===== src/rtl/rr_priority_encoder.sv =====
// Registered priority encoder: highest-set-bit-wins, optional round-robin
// rotation, and a valid/ready output stage that holds its result under back-pressure.
module rr_priority_encoder #(
  parameter int SIZE = 5
) (
  input  logic                 clk_i,
  input  logic                 rst_ni,
  input  logic [2**SIZE-1:0]   req_i,
  input  logic                 rr_en_i,
  input  logic                 ready_i,
  output logic [SIZE-1:0]      idx_o,
  output logic [2**SIZE-1:0]   onehot_o,
  output logic                 valid_o
);

  localparam int N = 2**SIZE;

  typedef logic [SIZE-1:0] idx_t;
  typedef logic [N-1:0]    vec_t;

  function automatic idx_t f_highest(input vec_t v);
    idx_t r;
    r = '0;
    for (int i = 0; i < N; i++) begin
      if (v[i]) r = idx_t'(i);
    end
    return r;
  endfunction

  idx_t r_ptr;
  idx_t r_idx;
  vec_t r_onehot;
  logic r_valid;

  idx_t w_eff_ptr;
  vec_t w_low_mask;
  vec_t w_masked;
  idx_t w_win;
  logic w_any;
  logic w_load;

  // Two-pass search: bits below the pointer first, then the whole vector.
  // When the lower pass is empty, the highest bit overall is necessarily >= ptr.
  always_comb begin
    // NOTE: every signal gets a default first so no path leaves it unassigned,
    // which would otherwise infer a latch.
    w_eff_ptr  = '0;
    w_low_mask = '0;
    w_masked   = '0;
    w_win      = '0;
    if (rr_en_i) w_eff_ptr = r_ptr;
    w_low_mask = ~({N{1'b1}} << w_eff_ptr);
    w_masked   = req_i & w_low_mask;
    if (|w_masked) w_win = f_highest(w_masked);
    else           w_win = f_highest(req_i);
  end

  assign w_any  = |req_i;
  assign w_load = !r_valid || ready_i;

  // NOTE: sequential state uses non-blocking assignments so every register
  // samples pre-edge values; reset is asynchronous on the falling rst_ni.
  always_ff @(posedge clk_i or negedge rst_ni) begin
    if (!rst_ni) begin
      r_valid  <= 1'b0;
      r_idx    <= '0;
      r_onehot <= '0;
      r_ptr    <= '0;
    end else if (w_load) begin
      if (w_any) begin
        r_valid  <= 1'b1;
        r_idx    <= w_win;
        r_onehot <= vec_t'(1) << w_win;
        if (rr_en_i) r_ptr <= w_win;
      end else begin
        r_valid  <= 1'b0;
        r_idx    <= '0;
        r_onehot <= '0;
      end
    end
  end

  assign valid_o  = r_valid;
  assign idx_o    = r_idx;
  assign onehot_o = r_onehot;

endmodule

===== config.mk =====
export PLATFORM = asap7
export DESIGN_NAME = rr_priority_encoder
export DESIGN_NICKNAME = d
export VERILOG_FILES = /design/src/rtl/rr_priority_encoder.sv
export SDC_FILE = /design/constraint.sdc
export NUM_CORES = 1
export LEC_CHECK = 0
export ABC_AREA = 1
export BUFFER_PORTS_ARGS = -buffer_cell BUFx2_ASAP7_75t_R
export CAP_MARGIN = 10
export CORE_ASPECT_RATIO = 0.5
export CORE_MARGIN = 1
export CORE_UTILIZATION = 35
export CORNER = BC
export DETAILED_ROUTE_END_ITERATION = 8
export HOLD_SLACK_MARGIN = 10.0
export PLACE_DENSITY_LB_ADDON = 0.3
export SYNTH_ARGS = -nofsm -noshare
export SYNTH_HDL_FRONTEND = slang
export SYNTH_SLANG_ARGS = --single-unit
export TNS_END_PERCENT = 1

===== constraint.sdc =====
# times in ps, capacitances in fF
create_clock -name clk_i -period 420 [get_ports clk_i]
set_input_delay 84 -clock clk_i [delete_from_list [all_inputs] [get_ports clk_i]]
set_output_delay 84 -clock clk_i [all_outputs]
set_load 2 [all_outputs]

==> impl_results.md, run 1 <==
* Sequence of cells on the critical path: AND2x2 > AO21x1 > AND2x4 > INVx2 > AND3x4 > NOR2x1 > INVx1 > AO21x1 > AO21x1 > AO21x1 > AO21x1 > AO21x1 > AO21x1 > AND3x2 > INVx4 > AOI21x1 > NAND3x1 > OAI21x1
* Overflow after GRT at 0
* Combined area of all synthesized cells at between 50 and 60 sq um
* Portion of synthesized cell area occupied by the leading cell type at 30.0%
* Total Routed Length at 1.23 mm
* RSZ-0062 raised after global routing: no
* CTS tree: built
* Num CTS Buffers at 5
* Ratio of routed vias to standard cells at 6.40
* Die width at 19.6 um
* Port Buffer Count at 73
* Net count reported at finish at approximately 630
* Static leakage at between 30 and 40 nW
* Final-report hold violation count at 0
* Fraction of final layout cells with drive strength greater than 1 at 22.2%
* Area growth from synthesis to layout at 16.7%
* Worst-Margin Slew at 143 ps
* Stages on the worst setup path at 18
* Count of placed standard cells in the final layout, fillers left out at 653
* Flop-to-flop setup slack at 52 ps
* Total number of clock tree sinks at 43
* M2 WL at 522 um
* Worst reg2reg path depth at 18
* Num rows at 32
* Post-synthesis area per instance at 0.115 sq um
* Vias in the first global route at roughly 3800
* Max FO, Critical Path at 6
* Final Critical Period at 368 ps
* Largest delay contributor family on the critical path: compound AO/OA/AOI/OAI gates
* Share of the yosys chip area belonging to registers at between 30% and 40%
* Gpl congestion at 0.563
* Setup Total Neg Slack at 0 ps
* Type of the worst min-delay path: reg2reg
* First-pass GRT wire length at ~1.9 mm
* Power per cell area at approximately 16000 nW/um^2
* Largest net degree at the start of global routing at 44
* Critical path capture point type: register
* Critical-path cell with the highest stage delay: DFFASRHQNx1_ASAP7_75t_R
* H-tree depth reported by CTS at 2
* Outcome: finished, final reports clean
* Cell Count Post-Placement at 646
* Number of setup violations in the final report at 0
* Root cell of the clock tree: BUFx4_ASAP7_75t_R
* Total Die Area at 212 sq um
* Signal arrival time at the worst endpoint at ~400 ps
* Gate Count Post-Synth at 473
* Largest cells by area after synthesis: DFFASRHQNx1_ASAP7_75t_R (30%), OAI21x1_ASAP7_75t_R (14%), INVx1_ASAP7_75t_R (9.0%), NAND2x1_ASAP7_75t_R (8.1%), AOI21x1_ASAP7_75t_R (7.1%)
* Register bit total from synthesis at 43
* Worst Path Class, Setup: reg2reg
* Fmax at 2720 MHz
* Count of warnings emitted by yosys at 1
* Starting DRT DRC Count at 73
* Remaining routing DRC violations at 0
* Diode count at 0
* Setup repair bufs after CTS at 0
* Relative slew slack at 55.4%
* Vias after detailed routing at between 4000 and 5000
* Max Slew Vio Count at 0
* Delay contributed by the slowest stage of the critical path at 63 ps
* Skew-Pair Late Insertion Delay at 42 ps
* Fin crit share at ~90%
* Number of ports placed on the die boundary at 74
* CP Launch Type: register
* Number of routed nets with antenna violations at 0
* Global-route total usage across every layer at 7.18%
* Routed wl M4 at 117 um
* Count of max-cap constraint violations at 0
* Avg WL per Cell at approximately 1.9 um
* Number of cells on the worst hold path at 2
* Clock slew at reported path FFs at ~18 ps
* Detailed placement HPWL at a little over 1 mm
* Cell accounting for the most synthesized area: DFFASRHQNx1_ASAP7_75t_R
* Clk buf depth at 2
* Die boundary height at 10.8 um
* Cell seen most often among critical-path stages: AO21x1_ASAP7_75t_R
* Drt pass-1 iters at 3
* Worst Path Buf+Inv at 3
* Count of different cell masters after synthesis at 32
* M3 Routed Length at around 560 um
* Worst clock skew at between 2 and 3 ps
* Effective utilization at floorplan at 35.8%
* Post-Route Utilization at 41.8%
* Core Box Area at about 150 sq um
* Critical Path RT at between 400 and 500 ps
* Resized cells post-CTS at 0
* IR drop worst, VDD at around 4800 uV
* Total of hold buffers inserted after clock tree synthesis at 0
power by group:
group	leakage [nW]	switching, W	internal [W]
combinational	28.0	0.000478	0.000260
clock	0.473	0.0000481	0.0000330
sequential	4.49	0.0000335	0.000191
total	32.9	0.000560	0.000485
Yosys cell counts (all sizes together):
cell,n
NAND2,50
NAND3,17
AO21,29
AND2,18
OR5,2
INV,122
DFFASRHQN,43
OA21,4
OR4,8
AOI21,33
NOR2,37
OA211,4
AOI211,1
OAI21,64
AND4,4
BUF,12
NOR3,1
AND3,21
TIEHI,1
AND5,2
routing by layer:
metal | vias up | share of wire [%] | global-route usage (%)
M7 | - | 0 | 0
M5 | 0 | 2.7 | 1.56
M1 | 1686 | - | -
M3 | 213 | 45 | 13.8
M6 | 0 | 0 | 0
M2 | 2244 | 42 | 17.5
M4 | 38 | 9.5 | 1.97
flip-flops by register name, summed over array words and instances (netlist names):
| register | cells |
|---|---|
| idx_o | 5 |
| onehot_o | 32 |
| r_ptr | 5 |
| valid_o | 1 |
per-stage QoR:
| stage | hold WS [ps] | setup WS (ps) | instance area (sq um) | power, W |
|---|---|---|---|---|
| 4_1_cts | 48.6 | 54.1 | 63.3 | 0.00105 |
| 5_1_grt | 50.0 | 41.1 | 63.3 | 0.00109 |
| 6_report | 48.0 | 52.1 | 63.3 | 0.00104 |
| 3_3_place_gp | 48.0 | 18.1 | 62.7 | 0.000970 |
| 3_5_place_dp | 48.2 | 16.2 | 62.7 | 0.000972 |
| 2_1_floorplan | 52.6 | 55.6 | 56.1 | 0.000844 |
final cells by class:
cell class | instances | area [sq um]
flip-flops and latches | 43 | 16.3
tie cells | 43 | 1.88
fillers | 842 | 88.3
well taps | 64 | 1.87
multi-input cells | 295 | 31.1
repair buffers | 79 | 5.85
clock buffers | 6 | 0.583
clock inverters | 1 | 0.0729
inverters | 122 | 5.73
cells in the final DEF, fill, tap and decap left out:
cell | Yosys | routed
INVx3_ASAP7_75t_R | 0 | 1
AO21x2_ASAP7_75t_R | 1 | 1
OA21x2_ASAP7_75t_R | 4 | 4
NOR3x1_ASAP7_75t_R | 1 | 1
AOI211x1_ASAP7_75t_R | 1 | 1
AND3x4_ASAP7_75t_R | 1 | 1
INVx11_ASAP7_75t_R | 1 | 1
INVx6_ASAP7_75t_R | 1 | 1
OA211x2_ASAP7_75t_R | 4 | 4
INVx2_ASAP7_75t_R | 6 | 6
AND3x2_ASAP7_75t_R | 1 | 1
AND2x4_ASAP7_75t_R | 1 | 1
AOI21x1_ASAP7_75t_R | 33 | 33
OR4x1_ASAP7_75t_R | 8 | 8
BUFx3_ASAP7_75t_R | 3 | 6
OAI21x1_ASAP7_75t_R | 64 | 64
NAND3x1_ASAP7_75t_R | 17 | 17
AND5x1_ASAP7_75t_R | 2 | 2
NOR2x1_ASAP7_75t_R | 31 | 31
TIEHIx1_ASAP7_75t_R | 1 | 43
AO21x1_ASAP7_75t_R | 28 | 28
NAND2x1_ASAP7_75t_R | 50 | 50
BUFx2_ASAP7_75t_R | 7 | 74
AND2x2_ASAP7_75t_R | 17 | 17
AND3x1_ASAP7_75t_R | 19 | 19
DFFASRHQNx1_ASAP7_75t_R | 43 | 43
NOR2x2_ASAP7_75t_R | 6 | 6
AND4x1_ASAP7_75t_R | 4 | 4
INVx1_ASAP7_75t_R | 112 | 112
BUFx4_ASAP7_75t_R | 0 | 5
INVx4_ASAP7_75t_R | 2 | 2
OR5x1_ASAP7_75t_R | 2 | 2
cell families after synthesis:
family | Yosys count | share of synthesized area [%]
and+or+nand+nor | 160 | 29.7
DFF | 43 | 30.0
AOI/OAI and AO/OA | 135 | 27.5
buffers and inverters | 134 | 12.7
other | 1 | 0.0806
path summary, 6_finish.rpt:
kind                           endpoint  startpoint
max reg2reg                onehot_o[21]    r_ptr[1]
max in group asynchronous      r_ptr[0]      rst_ni
min in group asynchronous  onehot_o[23]      rst_ni
max                        onehot_o[21]    r_ptr[1]
min reg2reg                    idx_o[4]    idx_o[4]
min                            idx_o[4]    idx_o[4]
worst register-to-register path, stage by stage, from the launching register on:
cell and delay (ps):
DFFASRHQNx1_ASAP7_75t_R 63, AND2x2_ASAP7_75t_R 31, AO21x1_ASAP7_75t_R 25, AND2x4_ASAP7_75t_R 19, INVx2_ASAP7_75t_R 5, AND3x4_ASAP7_75t_R 20
NOR2x1_ASAP7_75t_R 11, INVx1_ASAP7_75t_R 8, AO21x1_ASAP7_75t_R 13, AO21x1_ASAP7_75t_R 13, AO21x1_ASAP7_75t_R 13, AO21x1_ASAP7_75t_R 13
AO21x1_ASAP7_75t_R 13, AO21x1_ASAP7_75t_R 14, AND3x2_ASAP7_75t_R 30, INVx4_ASAP7_75t_R 10, AOI21x1_ASAP7_75t_R 25, NAND3x1_ASAP7_75t_R 17
OAI21x1_ASAP7_75t_R 12
(Power assumes the default switching activity.)
==> run 2, diff against run 1 <==
- ABC_AREA: 1 -> default
==> run 2 against run 1 <==
  * Core utilization grew 0.40 points
  * Flip-flop and latch count is the same
  * Setup slack gained 11 ps
  * Largest power group unchanged
  * Highest routed layer unchanged
==> impl_results.md, run 2 <==
* Number of setup violations in the final report at 0 (unchanged)
* Setup repair bufs after CTS at 0 (unchanged)
* Fin crit share at 85.0% (-2.6 points)
* Max Slew Vio Count at 0 (unchanged)
* Share of synthesized flip-flops with an asynchronous set or reset at 100% (unchanged)
* Max FFs per register at 32 (unchanged)
* Final Critical Period at 357 ps (-11.0 ps)
* Final-report hold violation count at 0 (unchanged)
* Total of hold buffers inserted after clock tree synthesis at 0 (unchanged)
* Stages on the worst setup path at 9 (-9)
* Vias in the first global route at 3707 (-2.4%)
* M2 WL at 467 um (-11%)
* Worst Path Class, Setup: reg2reg
* Cell accounting for the most synthesized area: DFFASRHQNx1_ASAP7_75t_R
* Gpl congestion at 0.566 (+0.46%)
* Worst-Margin Slew at 154 ps (+11.3 ps)
* Remaining routing DRC violations at 0 (unchanged)
* Sequence of cells on the critical path: BUFx3 > AND2x4 > OR4x1 > AND4x2 > AND3x1 > AND4x2 > AO221x1 > AND3x4 > AO32x1
* Skew-Pair Late Insertion Delay at 42 ps (about the same)
* Largest net degree at the start of global routing at 44 (unchanged)
* Critical path capture point type: register
* Static leakage at 30.2 nW (-8.3%)
* Worst clock skew at 2.16 ps (-0.671 ps)
* Count of max-cap constraint violations at 0 (unchanged)
* Gate Count Post-Synth at 396 (-16%)
* Critical-path cell with the highest stage delay: DFFASRHQNx1_ASAP7_75t_R
* First-pass GRT wire length at 1.81 mm (-5.8%)
* Die width at 18.8 um (-4.3%)
* Share of the yosys chip area belonging to registers at 33.1% (+3.1 points)
* Drt pass-1 iters at 4 (+1)
* Total Die Area at 195 sq um (-8.0%)
* Post-Route Utilization at 42.2% (+0.40 points)
* Fmax at 2800 MHz (+3.1%)
* Vias after detailed routing at 4121 (-1.4%)
* Ratio of routed vias to standard cells at 7.29 (+14%)
* Relative slew slack at 51.9% (-3.5 points)
* Number of cells on the worst hold path at 2 (unchanged)
* Overflow after GRT at 0 (unchanged)
* Largest delay contributor family on the critical path: simple AND/OR/NAND/NOR gates
* Setup Total Neg Slack at 0 ps (unchanged)
* Critical Path RT at 449 ps (about the same)
* Diode count at 0 (unchanged)
* Largest cells by area after synthesis: DFFASRHQNx1_ASAP7_75t_R (33%), AO32x1_ASAP7_75t_R (8.3%), INVx1_ASAP7_75t_R (6.4%), AO21x1_ASAP7_75t_R (5.2%), NAND2x1_ASAP7_75t_R (5.2%)
* Most common cell after layout, fill and taps aside: BUFx2_ASAP7_75t_R
* Core Box Area at 136 sq um (-11%)
* Worst-case setup slack after placement at 55.3 ps (+39.1 ps)
* Fraction of final layout cells with drive strength greater than 1 at 30.5% (+8.3 points)
* Detailed placement HPWL at 908 um (-11%)
* Signal arrival time at the worst endpoint at 386 ps (-10 ps)
* Total Routed Length at 1.15 mm (-6.6%)
* Num rows at 30 (-6.3%)
* Count of different cell masters after synthesis at 43 (+34%)
* Commonest cells after routing, fill and taps aside: BUFx2_ASAP7_75t_R (74), INVx1_ASAP7_75t_R (72), DFFASRHQNx1_ASAP7_75t_R (43), TIEHIx1_ASAP7_75t_R (43), AO32x1_ASAP7_75t_R (35)
* Register bit total from synthesis at 43 (unchanged)
* Worst reg2reg path depth at 9 (-9)
* Total number of clock tree sinks at 43 (unchanged)
* Type of the worst min-delay path: reg2reg
* Top cell types by occurrence after synthesis: INVx1_ASAP7_75t_R (72), DFFASRHQNx1_ASAP7_75t_R (43), AO32x1_ASAP7_75t_R (35), AO21x1_ASAP7_75t_R (29), NAND2x1_ASAP7_75t_R (29)
* Combined area of all synthesized cells at 49.2 sq um (-9.3%)
* Power per cell area at 14200 nW/um^2 (-14%)
* Clock slew at reported path FFs at 18 ps (about the same)
* Area growth from synthesis to layout at 16.1%
* Outcome: finished, final reports clean
* Number of ports placed on the die boundary at 74 (unchanged)
* Number of routed nets with antenna violations at 0 (unchanged)
* Leading cell type by number of instances after synthesis: INVx1_ASAP7_75t_R
* Worst Path Buf+Inv at 1 (-2)
* IR drop worst, VDD at 3980 uV (-18%)
* Count of warnings emitted by yosys at 1 (unchanged)
* Hold Startpoint: onehot_o[20]
* Critical register-to-register path endpoint: onehot_o[29]
* Cell seen most often among critical-path stages: AND4x2_ASAP7_75t_R
* Starting DRT DRC Count at 122 (+67%)
* CTS tree: built
* Launching point of the worst reg2reg path: r_ptr[3]
* Most used flip-flop cell after synthesis: DFFASRHQNx1_ASAP7_75t_R
* Port Buffer Count at 73 (unchanged)
* Portion of synthesized cell area occupied by the leading cell type at 33.1% (+3.1 points)
* Net count reported at finish at 540 (-14%)
* Global-route total usage across every layer at 7.10% (-0.074 points)
* Flop-to-flop setup slack at 63 ps (+11 ps)
* M3 Routed Length at 518 um (-7.5%)
* CP Launch Type: register
* Post-synthesis area per instance at 0.124 sq um (+8.3%)
* Num CTS Buffers at 5 (unchanged)
* Delay contributed by the slowest stage of the critical path at 79 ps (+16 ps)
* Die boundary height at 10.4 um (-3.9%)
* Avg WL per Cell at 2.04 um (+7.9%)
* Effective utilization at floorplan at 36.3% (+0.51 points)
* Routed wl M4 at 123 um (+5.1%)
* H-tree depth reported by CTS at 2 (unchanged)
* Clk buf depth at 2 (unchanged)
* Final critical-path setup slack at 63.1 ps (+11.0 ps)
* RSZ-0062 raised after global routing: no
* Root cell of the clock tree: BUFx4_ASAP7_75t_R
* Max FO, Critical Path at 12 (+6)
* Hold Crit Endpoint: onehot_o[20]
* Resized cells post-CTS at 0 (unchanged)
## run 2: metrics by stage
step / cells / total power (W) / cell area, sq um / hold WS [ps]
2_1_floorplan: 438 / 0.000662 / 51.1 / 46.9
3_3_place_gp: 557 / 0.000712 / 56.2 / 46.4
3_5_place_dp: 557 / 0.000714 / 56.2 / 46.2
4_1_cts: 565 / 0.000812 / 57.2 / 46.4
5_1_grt: 565 / 0.000842 / 57.2 / 47.4
6_report: 565 / 0.000812 / 57.2 / 46.0
## run 2: power breakdown
part           internal [W]  switching [W]
Sequential         0.000178      0.0000600
Combinational      0.000203       0.000270
Clock             0.0000529      0.0000478
## run 2: per-layer routing
layer,share of wire [%],track usage [%]
M2,41,18.1
M3,45,12.9
M4,11,1.75
M5,3.7,2.01
M6,0,0
M7,0,0
## run 2: worst max-delay path by stage
stage	endpoint	slack, ps	startpoint
6_report	onehot_o[29]	63	r_ptr[3]
5_1_grt	onehot_o[12]	55	r_ptr[3]
4_1_cts	onehot_o[12]	69	r_ptr[3]
3_5_place_dp	onehot_o[12]	55	rr_en_i
3_3_place_gp	onehot_o[10]	59	rr_en_i
2_1_floorplan	onehot_o[10]	105	rr_en_i
## run 2: layout make-up
| cell class | instances | area (sq um) |
|---|---|---|
| well taps | 60 | 1.75 |
| fillers | 754 | 78.4 |
| repair buffers | 78 | 5.76 |
| inverters | 73 | 3.21 |
| multi-input cells | 260 | 27.4 |
| clock buffers | 8 | 0.933 |
| tie cells | 43 | 1.88 |
| flip-flops and latches | 43 | 16.3 |
## run 2: cell families (layout without fill, tap and decap cells)
kind of cell    count (synthesis)  after routing  share of synthesized area [%]
simple gates                  143            143                           28.7
compound gates                117            117                           26.9
other cells                     1             43                         0.0888
buf+inv                        92            159                           11.3
flops                          43             43                           33.1
## run 2: worst min-delay path, cell delays in order (launching register included)
cell and delay [ps]:
DFFASRHQNx1_ASAP7_75t_R 39, INVx1_ASAP7_75t_R 7, AO32x1_ASAP7_75t_R 14
